### config.mk
export PLATFORM = asap7
export DESIGN_NAME = mult_booth_seq_flat
export DESIGN_NICKNAME = d
export VERILOG_FILES = /design/src/rtl/mult_booth_seq_if.sv /design/src/rtl/mult_booth_seq.sv /design/src/flat_wrapper.sv
export SDC_FILE = /design/constraint.sdc
export NUM_CORES = 1
export LEC_CHECK = 0
export BUFFER_PORTS_ARGS = -buffer_cell BUFx2_ASAP7_75t_R
export CORE_AREA = 1 1 22.2 24.5
export CORNER = TC
export CTS_BUF_LIST = BUFx4_ASAP7_75t_R BUFx8_ASAP7_75t_R
export DETAILED_ROUTE_END_ITERATION = 8
export DIE_AREA = 0 0 23.2 25.5
export GPL_TIMING_DRIVEN = 0
export PLACE_DENSITY_LB_ADDON = 0.08
export REMOVE_ABC_BUFFERS = 1
export SYNTH_ARGS = -nofsm -noshare
export SYNTH_HDL_FRONTEND = slang
export SYNTH_SLANG_ARGS = --single-unit
### constraint.sdc
# times in ps, capacitances in fF
create_clock -name clock -period 750 [get_ports clock]
set_input_delay 150 -clock clock [delete_from_list [all_inputs] [get_ports clock]]
set_output_delay 150 -clock clock [all_outputs]
set_load 0.5 [all_outputs]
### src/rtl/mult_booth_seq_if.sv
// Handshake and data bundle between the execute stage and the sequential Booth multiplier.
interface mult_booth_seq_if #(
  parameter int WIDTH = 32
);
  logic [WIDTH-1:0] data_operandA;
  logic [WIDTH-1:0] data_operandB;
  logic             ctrl_MULT;
  logic [WIDTH-1:0] data_result;
  logic             data_exception;
  logic             data_resultRDY;
  logic             busy;

  modport master (
    output data_operandA,
    output data_operandB,
    output ctrl_MULT,
    input  data_result,
    input  data_exception,
    input  data_resultRDY,
    input  busy
  );

  modport slave (
    input  data_operandA,
    input  data_operandB,
    input  ctrl_MULT,
    output data_result,
    output data_exception,
    output data_resultRDY,
    output busy
  );
endinterface

### src/rtl/mult_booth_seq.sv
// Sequential radix-2 Booth multiplier: one add/sub/skip plus arithmetic shift per cycle,
// returning the low WIDTH product bits and a signed-overflow flag.
module mult_booth_seq #(
  parameter int WIDTH = 32,
  parameter int CNT_W = 6
) (
  input  logic                  clock,
  input  logic                  reset,
  mult_booth_seq_if.slave       bus
);

  typedef enum logic [1:0] {
    IDLE = 2'd0,
    RUN  = 2'd1,
    DONE = 2'd2
  } state_t;

  state_t           state_r;
  state_t           state_next_s;

  logic [WIDTH:0]   m_r;
  logic [WIDTH:0]   a_r;
  logic [WIDTH-1:0] q_r;
  logic             q1_r;
  logic [CNT_W-1:0] cnt_r;

  logic             start_s;
  logic             last_s;
  logic [WIDTH:0]   sum_s;
  logic [WIDTH:0]   a_shift_s;
  logic [WIDTH-1:0] q_shift_s;

  logic [WIDTH-1:0] result_r;
  logic             exception_r;
  logic             rdy_r;
  logic             busy_r;
  logic [WIDTH-1:0] result_next_s;
  logic             exception_next_s;
  logic             rdy_next_s;
  logic             busy_next_s;

  // Product overflows when its upper half is not a pure sign extension of the lower half.
  function automatic logic upper_not_sign(input logic [WIDTH-1:0] upper, input logic sign);
    return (upper != {WIDTH{sign}});
  endfunction

  assign start_s = bus.ctrl_MULT && (state_r != RUN);
  assign last_s  = (state_r == RUN) && (cnt_r == CNT_W'(WIDTH - 1));

  // Booth add/subtract/skip followed by the arithmetic shift of {A,Q,q_1}.
  always_comb begin
    case ({q_r[0], q1_r})
      2'b01:   sum_s = a_r + m_r;
      2'b10:   sum_s = a_r + ~m_r + {{WIDTH{1'b0}}, 1'b1};
      default: sum_s = a_r;
    endcase
    a_shift_s = {sum_s[WIDTH], sum_s[WIDTH:1]};
    q_shift_s = {sum_s[0], q_r[WIDTH-1:1]};
  end

  // State register.
  always_ff @(posedge clock) begin
    if (reset) begin
      state_r <= IDLE;
    end else begin
      state_r <= state_next_s;
    end
  end

  // Next-state logic.
  always_comb begin
    state_next_s = state_r;
    case (state_r)
      IDLE: begin
        if (start_s) state_next_s = RUN;
        else         state_next_s = IDLE;
      end
      RUN: begin
        if (last_s) state_next_s = DONE;
        else        state_next_s = RUN;
      end
      DONE: begin
        if (start_s) state_next_s = RUN;
        else         state_next_s = IDLE;
      end
      default: state_next_s = IDLE;
    endcase
  end

  // Output next values; result and flag only move on the final iteration.
  always_comb begin
    busy_next_s = (state_next_s == RUN);
    if (last_s) begin
      result_next_s    = q_shift_s;
      exception_next_s = upper_not_sign(a_shift_s[WIDTH-1:0], q_shift_s[WIDTH-1]);
      rdy_next_s       = 1'b1;
    end else begin
      result_next_s    = result_r;
      exception_next_s = exception_r;
      rdy_next_s       = 1'b0;
    end
  end

  // Registered outputs.
  always_ff @(posedge clock) begin
    if (reset) begin
      result_r    <= {WIDTH{1'b0}};
      exception_r <= 1'b0;
      rdy_r       <= 1'b0;
      busy_r      <= 1'b0;
    end else begin
      result_r    <= result_next_s;
      exception_r <= exception_next_s;
      rdy_r       <= rdy_next_s;
      busy_r      <= busy_next_s;
    end
  end

  // Datapath: operand load on start, one Booth iteration per RUN cycle.
  always_ff @(posedge clock) begin
    if (reset) begin
      m_r   <= {(WIDTH+1){1'b0}};
      a_r   <= {(WIDTH+1){1'b0}};
      q_r   <= {WIDTH{1'b0}};
      q1_r  <= 1'b0;
      cnt_r <= {CNT_W{1'b0}};
    end else if (start_s) begin
      m_r   <= {bus.data_operandA[WIDTH-1], bus.data_operandA};
      a_r   <= {(WIDTH+1){1'b0}};
      q_r   <= bus.data_operandB;
      q1_r  <= 1'b0;
      cnt_r <= {CNT_W{1'b0}};
    end else if (state_r == RUN) begin
      a_r   <= a_shift_s;
      q_r   <= q_shift_s;
      q1_r  <= q_r[0];
      cnt_r <= cnt_r + {{(CNT_W-1){1'b0}}, 1'b1};
    end else begin
      m_r   <= m_r;
      a_r   <= a_r;
      q_r   <= q_r;
      q1_r  <= q1_r;
      cnt_r <= cnt_r;
    end
  end

  assign bus.data_result    = result_r;
  assign bus.data_exception = exception_r;
  assign bus.data_resultRDY = rdy_r;
  assign bus.busy           = busy_r;

endmodule

### src/flat_wrapper.sv
// flat-port wrapper written by rule: the top's interface ports become plain ports
module mult_booth_seq_flat 
#(
  parameter int WIDTH = 32,
  parameter int CNT_W = 6
)
  (clock, reset, bus_data_operandA, bus_data_operandB, bus_ctrl_MULT, bus_data_result, bus_data_exception, bus_data_resultRDY, bus_busy);
  mult_booth_seq_if #(.WIDTH(WIDTH)) bus_i ();
  input  logic clock;
  input  logic reset;
  input wire logic [$bits(bus_i.data_operandA)-1:0] bus_data_operandA;
  input wire logic [$bits(bus_i.data_operandB)-1:0] bus_data_operandB;
  input wire logic [$bits(bus_i.ctrl_MULT)-1:0] bus_ctrl_MULT;
  output wire logic [$bits(bus_i.data_result)-1:0] bus_data_result;
  output wire logic [$bits(bus_i.data_exception)-1:0] bus_data_exception;
  output wire logic [$bits(bus_i.data_resultRDY)-1:0] bus_data_resultRDY;
  output wire logic [$bits(bus_i.busy)-1:0] bus_busy;
  assign bus_i.data_operandA = bus_data_operandA;
  assign bus_i.data_operandB = bus_data_operandB;
  assign bus_i.ctrl_MULT = bus_ctrl_MULT;
  assign bus_data_result = bus_i.data_result;
  assign bus_data_exception = bus_i.data_exception;
  assign bus_data_resultRDY = bus_i.data_resultRDY;
  assign bus_busy = bus_i.busy;
  mult_booth_seq #(.WIDTH(WIDTH), .CNT_W(CNT_W)) u_core (.clock(clock), .reset(reset), .bus(bus_i));
endmodule
Word-level counts from Yosys, hierarchy flattened
Index checks and enable logic that the tools add are counted.
Storage, ports and cells
  bits of input ports: 67
  output and inout bits: 35
  bits in registers: 140
  word-level logic and storage cells: 36
Cells by class
  multiplexer cells: 7
  $add $sub $neg: 4
  reduce and logical (&&, ||, !) cells: 6
  equality and inequality tests: 8
  bitwise gates (word level): 1
Operator list (count)
  case mux 33 bit (2 select lines): 1
  two-way mux 32 bit: 2
  adder 32 x 32 -> 33 bit: 1
  adder 33 x 1 -> 33 bit, second input constant: 1
  adder 33 bit: 1
  NOT 33 bit: 1
  inequality test 32 bit: 1
  adder 6 x 1 -> 6 bit, second input constant: 1
  == test 2 x 1 -> 1 bit, second input constant: 3
  == test 6 x 5 -> 1 bit, second input constant: 1
  == test 2 bit, second input constant: 2
  case mux 2 bit (2 select lines): 1
  OR reduction 2 bit: 2
  logical AND 1 bit: 2
  logical NOT 2 bit: 1
  two-way mux 1 bit: 2
  two-way mux 2 bit: 1
  inequality test 2 x 1 -> 1 bit, second input constant: 1
  nonzero test 2 bit: 1

Longest topological paths before layout
Gate-level depths: netlist (run 1).
  word-level depth: 6
  gate-level depth with buffers: 18
  depth with buffers taken out: 17

Worst setup path before layout (run 1)
OpenSTA, ideal clock, no wires.
  path type: register -> register
  from: reg u_core.a_r[4]
  to: reg u_core.exception_r, in the netlist u_core.bus.data_exception
  required time: 730.2 ps
  path slack: 138.0 ps
  clock period less this slack: 612.0 ps
  data arrival time: 592.2 ps
  setup time: 19.8 ps
  cell stages (with the launch flop): 18
  path through: DFFHQNx1 XNOR2x2 OR5x1 AND3x2 OA211x2 OA211x2 OA21x2 MAJx2 MAJx2 MAJx2 INVx1 FAx1 NAND2x1 OA211x2 OR3x1 AND3x1 AOI22x1 OA31x2
Between the ends
  cells in the longest elaborated chain, start to end: 4
RTL lines
  start, declared: RTL line mult_booth_seq.sv:22  | logic [WIDTH:0] a_r;
  start signal, assigned: RTL line mult_booth_seq.sv:123  | a_r <= {(WIDTH+1){1'b0}};
  start signal, assigned: RTL line mult_booth_seq.sv:129  | a_r <= {(WIDTH+1){1'b0}};
  start signal, assigned: RTL line mult_booth_seq.sv:134  | a_r <= a_shift_s;
  adder 33 bit: RTL line mult_booth_seq.sv:54  | 2'b10: sum_s = a_r + ~m_r + {{WIDTH{1'b0}}, 1'b1};
  adder 33 x 1 -> 33 bit: RTL line mult_booth_seq.sv:54
  case mux 33 bit (2 select lines) *: RTL line mult_booth_seq.sv:52  | case ({q_r[0], q1_r})
  inequality test 32 bit *: RTL line mult_booth_seq.sv:44  | return (upper != {WIDTH{sign}});
  end signal, assigned: RTL line mult_booth_seq.sv:113  | exception_r <= exception_next_s;
  end, declared: RTL line mult_booth_seq.sv:34  | logic exception_r;
Mark *: on every way between the ends. The rest lies on a longest branch, timed or not.
A chain may end at the register's enable or synchronous reset.

Worst setup path after layout (run 1)
  from: reg u_core.m_r[15]
  to: reg u_core.exception_r, in the netlist u_core.bus.data_exception
Between the ends
  cells in the longest elaborated chain, start to end: 5
RTL lines
  start, declared: RTL line mult_booth_seq.sv:21  | logic [WIDTH:0] m_r;
  start signal, assigned: RTL line mult_booth_seq.sv:122  | m_r <= {(WIDTH+1){1'b0}};
  start signal, assigned: RTL line mult_booth_seq.sv:128  | m_r <= {bus.data_operandA[WIDTH-1], bus.data_operandA};
  start signal, assigned: RTL line mult_booth_seq.sv:139  | m_r <= m_r;
  NOT 33 bit: RTL line mult_booth_seq.sv:54
  adder 33 bit: RTL line mult_booth_seq.sv:54
  adder 33 x 1 -> 33 bit: RTL line mult_booth_seq.sv:54
  case mux 33 bit (2 select lines) *: RTL line mult_booth_seq.sv:52
  inequality test 32 bit *: RTL line mult_booth_seq.sv:44
Marked as above.

==> insert_results.sql, run 1 <==
INSERT INTO impl_metrics (metric_group, metric, value, unit) VALUES
('clocking', 'cts_hold_buffers', '0', ''),
('detailed_routing', 'm4WireLength', '344', 'um'),
('clocking', 'cts_resized', '0', ''),
('timing', 'hold_viol_final', '0', ''),
('critical_path', 'timing.critical_path.fanout_max', '12', ''),
('timing', 'slew_headroom', '0.05568', ''),
('synth', 'ys_dominant_reg_cell', 'DFFHQNx1_ASAP7_75t_R', ''),
('finish', 'filler_cell_count', '2488', ''),
('synth', 'async_reset_ff_frac', '0', ''),
('clocking', 'buffer_levels_on_the_longest_clock_path', '2', ''),
('synth', 'postSynthCellCount', '1385', ''),
('timing', 'setup_violations', '0', ''),
('placement', 'dp_cell_count', '1569', ''),
('clocking', 'cts_htree_levels', '4', ''),
('detailed_routing', 'detailedRoute.firstIterationViolations', '386', ''),
('hold_path', 'holdCritStartpoint', 'u_core.q_r[13]', ''),
('power_and_ir_drop', 'finalPower', '730.0', 'uW'),
('finish', 'signed_area_change_from_the_synthesized_netlist_to_the_final_layout', '7.793', '%'),
('floorplanning', 'design.die.area', '591.6', 'um2'),
('clocking', 'numCtsBuffers', '17', ''),
('finish', 'layout.nets', '1488', ''),
('synth', 'yosys_reg_bits', '138', ''),
('clocking', 'cts_root_buf', 'BUFx8_ASAP7_75t_R', ''),
('clocking', 'clock_slew_at_the_register_clock_pins_of_the_worst_setup_and_hold_paths', '19', 'ps'),
('critical_path', 'cp_slowest_stage_delay', '90', 'ps'),
('detailed_routing', 'wire_length_on_m3', '2.363', 'mm'),
('critical_path', 'end_kind', 'flip-flop', ''),
('placement', 'detailed_place_hpwl', '3.498', 'mm'),
('placement', 'port-buffer-count', '101', ''),
('timing', 'fmax', '1.491', 'GHz'),
('detailed_routing', 'drt-total-wl', '4.768', 'mm'),
('clocking', 'post_cts.repair.setup_buffers', '0', ''),
('finish', 'finalNonFillerCells', '1603', ''),
('finish', 'layout_commonest_cell', 'DFFHQNx1_ASAP7_75t_R', ''),
('power_and_ir_drop', 'combinationalPowerShare', '0.373', ''),
('synth', 'synth.cell_area', '170.3', 'um2'),
('critical_path', 'worstReg2RegEnd', 'u_core.bus.data_exception', ''),
('finish', 'regArea', '40.24', 'um2'),
('timing', 'fin_crit', '670.9', 'ps'),
('synth', 'synth_top_cell_by_area', 'DFFHQNx1_ASAP7_75t_R', ''),
('floorplanning', 'coreArea', '491.5', 'um2'),
('critical_path', 'slack_of_the_worst_reg_to_reg_path', '79', 'ps'),
('timing', 'worst_slew_pin_slew', '302.2', 'ps'),
('run_status', 'status', 'completed', ''),
('power_and_ir_drop', 'cellPowerDensity', '3977', 'nW/um2'),
('power_and_ir_drop', 'switching_share', '0.3684', ''),
('power_and_ir_drop', 'seq_power_share', '0.355', ''),
('critical_path', 'cp_data_arrival_time', '727', 'ps'),
('global_routing', 'grt_first_pass_wirelength', '6.987', 'mm'),
('synth', 'synth.area.top_cells', 'DFFHQNx1_ASAP7_75t_R (24%), OA211x2_ASAP7_75t_R (8.6%), XNOR2x2_ASAP7_75t_R (6.4%)', ''),
('critical_path', 'critical_path.reg2reg.startpoint', 'u_core.m_r[15]', ''),
('detailed_routing', 'drtPass1Iterations', '4', ''),
('finish', 'drive_above_1_share', '0.4312', ''),
('detailed_routing', 'antenna_left', '0', ''),
('timing', 'final_min_period_over_clock_period', '0.8945', ''),
('synth', 'synthesis.yosys.warnings', '1', ''),
('detailed_routing', 'post-route-drc-count', '0', ''),
('detailed_routing', 'wirelength_m2', '1.987', 'mm'),
('timing', 'fin_skew', '5.864', 'ps'),
('critical_path', 'critical_path.startpoint_type', 'flip-flop', ''),
('synth', 'synth.lib_cells_used.distinct', '46', ''),
('floorplanning', 'chipHeight', '25.50', 'um'),
('clocking', 'tritoncts_num_sinks', '138', ''),
('hold_path', 'hold_class', 'reg -> reg', ''),
('global_routing', 'maximum_number_of_pins_on_one_net_before_global_route_repair', '46', ''),
('critical_path', 'timing.critical_path.slowest_stage_cell', 'DFFHQNx1_ASAP7_75t_R', ''),
('job', 'maximum_capacitance_violations', '0', ''),
('timing', 'rsz0062_at_grt', 'false', ''),
('detailed_routing', 'maxUsedRoutingLayer', 'M5', ''),
('global_routing', 'grt_pass1_vias', '11953', ''),
('power_and_ir_drop', 'power.internal', '460.9', 'uW');
==> routing by layer <==
metal / vias up / GRT usage
M1: 5035 / -
M2: 7590 / 0.2217
M6: 0 / 0
M5: 0 / 0.01831
M3: 565 / 0.1982
M7: - / 0
M4: 60 / 0.03202
==> cells in the mapped netlist (38+ instances only) <==
| cell type | n |
|---|---|
| AND2x2_ASAP7_75t_R | 80 |
| INVx1_ASAP7_75t_R | 110 |
| OR3x1_ASAP7_75t_R | 65 |
| DFFHQNx1_ASAP7_75t_R | 138 |
| AO21x1_ASAP7_75t_R | 103 |
| NOR2x1_ASAP7_75t_R | 51 |
| AOI211x1_ASAP7_75t_R | 38 |
| OR2x2_ASAP7_75t_R | 41 |
| OA21x2_ASAP7_75t_R | 65 |
| XNOR2x2_ASAP7_75t_R | 68 |
| NAND2x1_ASAP7_75t_R | 94 |
| OA211x2_ASAP7_75t_R | 125 |
| BUFx2_ASAP7_75t_R | 87 |
| AND3x1_ASAP7_75t_R | 39 |
==> worst max-delay path: cells and delay by family (launching register included) <==
kind | cells | cell delay, ps
compound gates | 5 | 162
xor+xnor | 1 | 61
fa+ha+maj | 4 | 131
buf+inv | 1 | 14
flops | 1 | 90
simple gates | 6 | 192
==> stage by stage <==
stage	utilization	hold slack (ps)	TNS (ps)	setup WS [ps]	cell area [um2]
3_5_place_dp	0.3618	60.71	0	82.65	177.8
2_1_floorplan	-	57.81	-2622	-64.91	161.9
5_1_grt	0.3734	60.68	0	55.66	183.5
6_report	0.3734	56.93	0	79.09	183.5
4_1_cts	0.3728	57.98	0	81.04	183.2
3_3_place_gp	0.3545	60.88	-44594	-486.5	174.2
==> logic make-up after synthesis <==
logic type | share of synthesized area
compound gates | 0.3269
xor+xnor | 0.09248
fa+ha+maj | 0.03211
buf+inv | 0.07767
flops | 0.2363
simple gates | 0.2345
==> power by group through the flow <==
stage / combinational [uW] / sequential, uW / clock (uW)
floorplan: 220 / 263 / 0
global placement: 269 / 268 / 0
detailed placement: 272 / 267 / 0
CTS: 273 / 260 / 202
global route: 285 / 261 / 210
finish: 273 / 259 / 198
==> area by class of cell <==
type	count	share of cell area
Clock buffer	17	0.01621
Clock inverter	15	0.01327
Inverter	110	0.02629
Multi-Input combinational cell	1032	0.6364
Sequential cell	138	0.2193
Tap cell	172	0.02733
Timing Repair Buffer	119	0.06125
==> worst max path at each step <==
stage | slack [ps] | from | end | cells after the start
floorplan | -65 | u_core.bus.busy | u_core.a_r[0] | 5
global placement | -486 | u_core.bus.busy | u_core.a_r[15] | 5
detailed placement | 83 | u_core.m_r[15] | u_core.bus.data_exception | 17
CTS | 81 | u_core.m_r[15] | u_core.bus.data_exception | 17
global route | 56 | u_core.m_r[15] | u_core.bus.data_exception | 17
finish | 79 | u_core.m_r[15] | u_core.bus.data_exception | 17
==> registers in the layout, indices dropped and copies added, names as in the netlist <==
name / count
u_core.bus.data_exception: 1
u_core.q_r: 32
u_core.bus.data_result: 32
u_core.m_r: 32
u_core.bus.busy: 1
u_core.cnt_r: 6
u_core.bus.data_resultRDY: 1
u_core.q1_r: 1
u_core.a_r: 32
Note: power is estimated with default switching activity, not from simulation.
==> inputs of run 2 (changes only) <==
--- a/config.mk
+++ b/config.mk
@@ -11,7 +11,6 @@
 export CTS_BUF_LIST = BUFx4_ASAP7_75t_R BUFx8_ASAP7_75t_R
 export DETAILED_ROUTE_END_ITERATION = 8
 export DIE_AREA = 0 0 23.2 25.5
-export GPL_TIMING_DRIVEN = 0
 export PLACE_DENSITY_LB_ADDON = 0.08
 export REMOVE_ABC_BUFFERS = 1
 export SYNTH_ARGS = -nofsm -noshare
==> insert_results.sql, run 2 (same netlist as run 1, synthesis figures left out) <==
INSERT INTO impl_metrics (metric_group, metric, value, unit) VALUES
('placement', 'detailed_place_hpwl', '3.442', 'mm'),
('detailed_routing', 'wire_per_inst', '3.059', 'um'),
('critical_path', 'critical_path.startpoint_type', 'flip-flop', ''),
('clocking', 'clock_network_latency_to_the_later_pin_of_the_worst_skew_pair', '70', 'ps'),
('critical_path', 'slack_of_the_worst_reg_to_reg_path', '99', 'ps'),
('critical_path', 'cp_data_arrival_time', '707', 'ps'),
('timing', 'final_min_period_over_clock_period', '0.8682', ''),
('placement', 'port-buffer-count', '101', ''),
('clocking', 'numCtsBuffers', '17', ''),
('hold_path', 'hold_class', 'reg -> reg', ''),
('clocking', 'cts_root_buf', 'BUFx8_ASAP7_75t_R', ''),
('power_and_ir_drop', 'share_clk_of_total_power', '0.268', ''),
('finish', 'filler_cell_count', '2438', ''),
('floorplanning', 'rows', '86', ''),
('detailed_routing', 'antenna_left', '0', ''),
('timing', 'fmax', '1.536', 'GHz'),
('floorplanning', 'die_w', '23.20', 'um'),
('hold_path', 'holdCritStartpoint', 'u_core.q_r[4]', ''),
('power_and_ir_drop', 'seq_power_share', '0.356', ''),
('detailed_routing', 'drtPass1Iterations', '4', ''),
('detailed_routing', 'm4WireLength', '368', 'um'),
('floorplanning', 'design.die.area', '591.6', 'um2'),
('global_routing', 'grt_util_all_layers', '0.09969', ''),
('critical_path', 'end_kind', 'flip-flop', ''),
('detailed_routing', 'avgViaCountPerCell', '8.353', ''),
('global_routing', 'grt_pass1_vias', '12116', ''),
('finish', 'postLayoutCoreUtil', '0.3676', ''),
('power_and_ir_drop', 'power_leakage', '0.1603', 'uW'),
('clocking', 'clock_slew_at_the_register_clock_pins_of_the_worst_setup_and_hold_paths', '18', 'ps'),
('power_and_ir_drop', 'switching_share', '0.3607', ''),
('clocking', 'cts_hold_buffers', '0', ''),
('detailed_routing', 'wire_length_on_m3', '2.378', 'mm'),
('power_and_ir_drop', 'power.internal', '461.3', 'uW'),
('detailed_routing', 'wirelength_m2', '2.046', 'mm'),
('timing', 'fin_crit', '651.1', 'ps'),
('timing', 'rsz0062_at_grt', 'false', ''),
('timing', 'setup_violations', '0', ''),
('finish', 'most-common-layout-cells', 'DFFHQNx1_ASAP7_75t_R (138), OA211x2_ASAP7_75t_R (125), INVx1_ASAP7_75t_R (110), AO21x1_ASAP7_75t_R (103), BUFx2_ASAP7_75t_R (100)', ''),
('finish', 'n_antenna_cell', '0', ''),
('global_routing', 'maximum_number_of_pins_on_one_net_before_global_route_repair', '124', ''),
('critical_path', 'critPathKind', 'reg -> reg', ''),
('detailed_routing', 'vias', '13357', ''),
('clocking', 'buffer_levels_on_the_longest_clock_path', '2', ''),
('hold_path', 'worst_hold_path.num_cells', '1', ''),
('floorplanning', 'coreArea', '491.5', 'um2'),
('clocking', 'tritoncts_num_sinks', '138', ''),
('timing', 'hold_viol_final', '0', ''),
('finish', 'signed_area_change_from_the_synthesized_netlist_to_the_final_layout', '6.114', '%'),
('power_and_ir_drop', 'finalPower', '721.8', 'uW'),
('critical_path', 'critical_path.reg2reg.startpoint', 'u_core.a_r[4]', ''),
('placement', 'postPlaceCellArea', '175.6', 'um2'),
('finish', 'layout_commonest_cell', 'DFFHQNx1_ASAP7_75t_R', ''),
('floorplanning', 'io_pins', '102', ''),
('power_and_ir_drop', 'cellPowerDensity', '3995', 'nW/um2'),
('clocking', 'cts_tree', 'done', ''),
('clocking', 'post_cts.repair.setup_buffers', '0', ''),
('hold_path', 'hold_path_end', 'u_core.q_r[3]', ''),
('placement', 'gp_congestion', '0.5858', ''),
('timing', 'slew_violations', '0', ''),
('power_and_ir_drop', 'total_switching_power', '260.4', 'uW'),
('clocking', 'cts_htree_levels', '4', ''),
('critical_path', 'worstReg2RegEnd', 'u_core.bus.data_exception', ''),
('job', 'maximum_capacitance_violations', '0', ''),
('run_status', 'status', 'completed', ''),
('floorplanning', 'start_util', '0.3464', ''),
('clocking', 'cts_resized', '0', ''),
('critical_path', 'timing.critical_path.fanout_max', '9', ''),
('timing', 'worst_slew_pin_slew', '257.6', 'ps'),
('timing', 'fin_skew', '6.662', 'ps'),
('floorplanning', 'chipHeight', '25.50', 'um'),
('critical_path', 'startpoint', 'u_core.a_r[4]', ''),
('timing', 'slew_headroom', '0.1951', ''),
('finish', 'drive_above_1_share', '0.4289', ''),
('finish', 'fin_area', '180.7', 'um2'),
('global_routing', 'grt_overflow_total', '0', ''),
('critical_path', 'worstRegToRegCells', '17', ''),
('power_and_ir_drop', 'peakVddDrop', '1.065', 'mV'),
('global_routing', 'grt_first_pass_wirelength', '7.170', 'mm'),
('finish', 'layout.nets', '1485', ''),
('detailed_routing', 'detailedRoute.firstIterationViolations', '339', ''),
('power_and_ir_drop', 'combinationalPowerShare', '0.376', ''),
('critical_path', 'worst_ep_required_time', '806', 'ps'),
('detailed_routing', 'drt-total-wl', '4.891', 'mm'),
('detailed_routing', 'post-route-drc-count', '0', '');
run 2: cell count changes in the layout (fill, tap and decap cells not counted), sizes merged:
cell / change
CKINVDC: -1
INV: -3
run 2: worst max-delay path, stage by stage, from the launching register on:
cell	delay (ps)
DFFHQNx1_ASAP7_75t_R	71
XNOR2x2_ASAP7_75t_R	55
OR5x1_ASAP7_75t_R	62
AND3x2_ASAP7_75t_R	31
OA211x2_ASAP7_75t_R	41
OA211x2_ASAP7_75t_R	44
OA21x2_ASAP7_75t_R	31
MAJx2_ASAP7_75t_R	29
MAJx2_ASAP7_75t_R	29
MAJx2_ASAP7_75t_R	28
INVx1_ASAP7_75t_R	15
FAx1_ASAP7_75t_R	46
NAND2x1_ASAP7_75t_R	13
OA211x2_ASAP7_75t_R	36
OR3x1_ASAP7_75t_R	36
AND3x1_ASAP7_75t_R	22
AOI22x1_ASAP7_75t_R	14
OA31x2_ASAP7_75t_R	30
run 2: stage by stage:
step	setup TNS, ps	setup slack [ps]	std cells	hold WS [ps]
floorplan	-2622	-64.91	1280	57.81
global placement	0	103.3	1568	61.49
detailed placement	0	102.7	1568	61.01
CTS	0	105.2	1599	59.77
global route	0	88.49	1599	61.91
finish	0	98.87	1599	57.63
run 2: power by group through the flow:
stage          Combinational [uW]  Clock, uW  Sequential (uW)
6_report                      272        193              257
5_1_grt                       284        205              258
4_1_cts                       272        197              257
3_5_place_dp                  270          0              264
3_3_place_gp                  272          0              264
2_1_floorplan                 220          0              263
run 2: routing by layer:
metal / part of all wire / up-vias / GRT usage
M7: 0 / - / 0
M6: 0 / 0 / 0
M5: 0.020 / 0 / 0.02076
M4: 0.075 / 81 / 0.03110
M3: 0.49 / 668 / 0.1997
M2: 0.42 / 7579 / 0.2326
M1: - / 5029 / -
run 2: layout make-up:
type                            count  area [um2]  share of cell area
Clock buffer                       20       3.353             0.01856
Clock inverter                     11       1.706            0.009442
Inverter                          110       4.811             0.02663
Multi-Input combinational cell   1032       116.8              0.6465
Sequential cell                   138       40.24              0.2227
Tap cell                          172       5.016             0.02776
Timing Repair Buffer              116       8.748             0.04842
run 2: worst max-delay path by stage:
stage	end	slack, ps	cells after the start
floorplan	u_core.a_r[0]	-65	5
global placement	u_core.bus.data_exception	103	17
detailed placement	u_core.bus.data_exception	103	17
CTS	u_core.bus.data_exception	105	17
global route	u_core.bus.data_exception	88	17
finish	u_core.bus.data_exception	99	17
==> inputs of run 3 (changes only) <==
==> constraint.sdc (replaced) <==
# times in ps, capacitances in fF
create_clock -name clock -period 530 [get_ports clock]
set_input_delay 106 -clock clock [delete_from_list [all_inputs] [get_ports clock]]
set_output_delay 106 -clock clock [all_outputs]
set_load 0.5 [all_outputs]
==> insert_results.sql, run 3 (same netlist as run 1, synthesis figures left out) <==
INSERT INTO impl_metrics (metric_group, metric, value, unit) VALUES
('timing', 'fin_skew', '5.281', 'ps'),
('power_and_ir_drop', 'peakVddDrop', '1.611', 'mV'),
('hold_path', 'holdCritStartpoint', 'u_core.q_r[13]', ''),
('floorplanning', 'start_util', '0.3464', ''),
('critical_path', 'critical_path.reg2reg.startpoint', 'u_core.m_r[2]', ''),
('finish', 'fin_area', '193.6', 'um2'),
('timing', 'setup_violations', '3', ''),
('finish', 'finalNonFillerCells', '1740', ''),
('finish', 'postLayoutCoreUtil', '0.3939', ''),
('critical_path', 'worstRegToRegCells', '17', ''),
('floorplanning', 'io_pins', '102', ''),
('detailed_routing', 'drtPass1Iterations', '6', ''),
('clocking', 'clock_slew_at_the_register_clock_pins_of_the_worst_setup_and_hold_paths', '18', 'ps'),
('floorplanning', 'rows', '86', ''),
('finish', 'signed_area_change_from_the_synthesized_netlist_to_the_final_layout', '13.70', '%'),
('timing', 'rsz0062_at_grt', 'true', ''),
('detailed_routing', 'post-route-drc-count', '0', ''),
('power_and_ir_drop', 'power_leakage', '0.1829', 'uW'),
('clocking', 'cts_htree_levels', '4', ''),
('placement', 'detailedPlace.worstSlack', '-85.35', 'ps'),
('finish', 'most-common-layout-cells', 'BUFx3_ASAP7_75t_R (153), DFFHQNx1_ASAP7_75t_R (138), OA211x2_ASAP7_75t_R (125), INVx1_ASAP7_75t_R (109), AO21x1_ASAP7_75t_R (103)', ''),
('job', 'maximum_capacitance_violations', '0', ''),
('power_and_ir_drop', 'cellPowerDensity', '5549', 'nW/um2'),
('detailed_routing', 'avgViaCountPerCell', '8.004', ''),
('global_routing', 'maximum_number_of_pins_on_one_net_before_global_route_repair', '84', ''),
('detailed_routing', 'drt-total-wl', '4.977', 'mm'),
('global_routing', 'grt_overflow_total', '0', ''),
('run_status', 'failing_checks', 'negative setup slack', ''),
('critical_path', 'critPathKind', 'reg -> reg', ''),
('clocking', 'buffer_levels_on_the_longest_clock_path', '2', ''),
('run_status', 'status', 'finished, violations left', ''),
('clocking', 'numCtsBuffers', '17', ''),
('floorplanning', 'die_w', '23.20', 'um'),
('clocking', 'cts_hold_buffers', '0', ''),
('clocking', 'tritoncts_num_sinks', '138', ''),
('critical_path', 'cp_data_arrival_time', '664', 'ps'),
('placement', 'detailed_place_hpwl', '3.679', 'mm'),
('critical_path', 'worst_ep_required_time', '586', 'ps'),
('detailed_routing', 'detailedRoute.firstIterationViolations', '375', ''),
('placement', 'dp_cell_count', '1704', ''),
('global_routing', 'grt_util_all_layers', '0.1018', ''),
('finish', 'filler_cell_count', '2549', ''),
('timing', 'hold_viol_final', '0', ''),
('placement', 'port-buffer-count', '101', ''),
('finish', 'drive_above_1_share', '0.4809', ''),
('critical_path', 'startpoint', 'u_core.m_r[2]', ''),
('timing', 'fin_crit', '608.2', 'ps'),
('critical_path', 'critical_path.startpoint_type', 'flip-flop', ''),
('global_routing', 'grt_pass1_vias', '12696', ''),
('finish', 'n_antenna_cell', '0', ''),
('critical_path', 'crit_path_end', 'u_core.bus.data_exception', ''),
('timing', 'final_min_period_over_clock_period', '1.148', ''),
('floorplanning', 'chipHeight', '25.50', 'um'),
('timing', 'worst_slew_pin_slew', '233.2', 'ps'),
('hold_path', 'worst_hold_path.num_cells', '1', ''),
('clocking', 'cts_tree', 'done', ''),
('detailed_routing', 'wirelength_m2', '2.031', 'mm'),
('detailed_routing', 'antenna_left', '0', ''),
('finish', 'layout_commonest_cell', 'BUFx3_ASAP7_75t_R', ''),
('clocking', 'clock_network_latency_to_the_later_pin_of_the_worst_skew_pair', '70', 'ps'),
('critical_path', 'worstReg2RegEnd', 'u_core.bus.data_exception', ''),
('placement', 'postPlaceCellArea', '187.6', 'um2'),
('critical_path', 'end_kind', 'flip-flop', ''),
('placement', 'gp_congestion', '0.5872', ''),
('global_routing', 'grt_first_pass_wirelength', '7.347', 'mm'),
('floorplanning', 'design.die.area', '591.6', 'um2'),
('detailed_routing', 'vias', '13927', ''),
('detailed_routing', 'wire_per_inst', '2.860', 'um'),
('detailed_routing', 'm4WireLength', '362', 'um'),
('detailed_routing', 'wire_length_on_m3', '2.514', 'mm'),
('critical_path', 'timing.critical_path.fanout_max', '6', ''),
('timing', 'slew_headroom', '0.2713', ''),
('timing', 'fmax', '1.644', 'GHz'),
('finish', 'layout.nets', '1625', ''),
('clocking', 'cts_root_buf', 'BUFx8_ASAP7_75t_R', ''),
('timing', 'slew_violations', '0', ''),
('hold_path', 'hold_class', 'reg -> reg', ''),
('timing', 'postLayoutSetupSlackWorst', '-78.19', 'ps'),
('critical_path', 'slack_of_the_worst_reg_to_reg_path', '-78', 'ps'),
('floorplanning', 'coreArea', '491.5', 'um2');
==> run 3: final cells by class <==
type / count / area, um2 / share of cell area
Tap cell: 172 / 5.016 / 0.02591
Clock inverter: 13 / 2.172 / 0.01122
Sequential cell: 138 / 40.24 / 0.2079
Inverter: 110 / 4.826 / 0.02493
Clock buffer: 19 / 3.324 / 0.01717
Multi-Input combinational cell: 1032 / 116.9 / 0.6039
Timing Repair Buffer: 256 / 21.11 / 0.1091
==> run 3: worst max-delay path, stage by stage (launching register included) <==
cell                  delay (ps)
DFFHQNx1_ASAP7_75t_R          67
OA211x2_ASAP7_75t_R           43
OR5x1_ASAP7_75t_R             54
AND3x4_ASAP7_75t_R            30
OA211x2_ASAP7_75t_R           38
OA211x2_ASAP7_75t_R           40
OA21x2_ASAP7_75t_R            28
MAJx2_ASAP7_75t_R             28
MAJx2_ASAP7_75t_R             29
MAJx2_ASAP7_75t_R             29
INVx2_ASAP7_75t_R             10
FAx1_ASAP7_75t_R              43
NAND2x1_ASAP7_75t_R           12
OA211x2_ASAP7_75t_R           36
OR3x1_ASAP7_75t_R             34
AND3x1_ASAP7_75t_R            23
AOI22x1_ASAP7_75t_R           15
OA31x2_ASAP7_75t_R            30
==> run 3: power breakdown <==
part	total [uW]	internal, uW	switching (uW)
Clock	282	136	146
Combinational	442	223	219
Sequential	350	332	18.5
Total	1070	690	384
==> run 3: worst min path at each step <==
stage,to,slack (ps)
2_1_floorplan,u_core.q_r[0],58
3_3_place_gp,u_core.q_r[23],61
3_5_place_dp,u_core.q_r[12],61
4_1_cts,u_core.q_r[12],58
5_1_grt,u_core.m_r[7],60
6_report,u_core.q_r[12],58
==> run 3: repair_timing <==
action / in CTS / in global routing
endpoints found under the setup margin: 3 / 3
gates resized for setup: 2 / 1
pin swaps: 9 / 8
endpoints found under the hold margin: 0 / 0
setup buffers: 3 / 1
==> run 3: stage by stage <==
step,setup TNS (ps),hold slack (ps),power (uW)
2_1_floorplan,-25903,57.81,684.1
3_3_place_gp,-138.5,61.06,799.5
3_5_place_dp,-146.6,60.64,798.6
4_1_cts,-144.2,57.76,1078
5_1_grt,-183.2,59.65,1111
6_report,-135.5,57.67,1074
==> run 3: layer usage <==
layer | track usage | vias up | share of wire
M4 | 0.03274 | 62 | 0.073
M5 | 0.01606 | 0 | 0.014
M3 | 0.2120 | 649 | 0.51
M7 | 0 | - | 0
M2 | 0.2315 | 7906 | 0.41
M6 | 0 | 0 | 0
M1 | - | 5310 | -
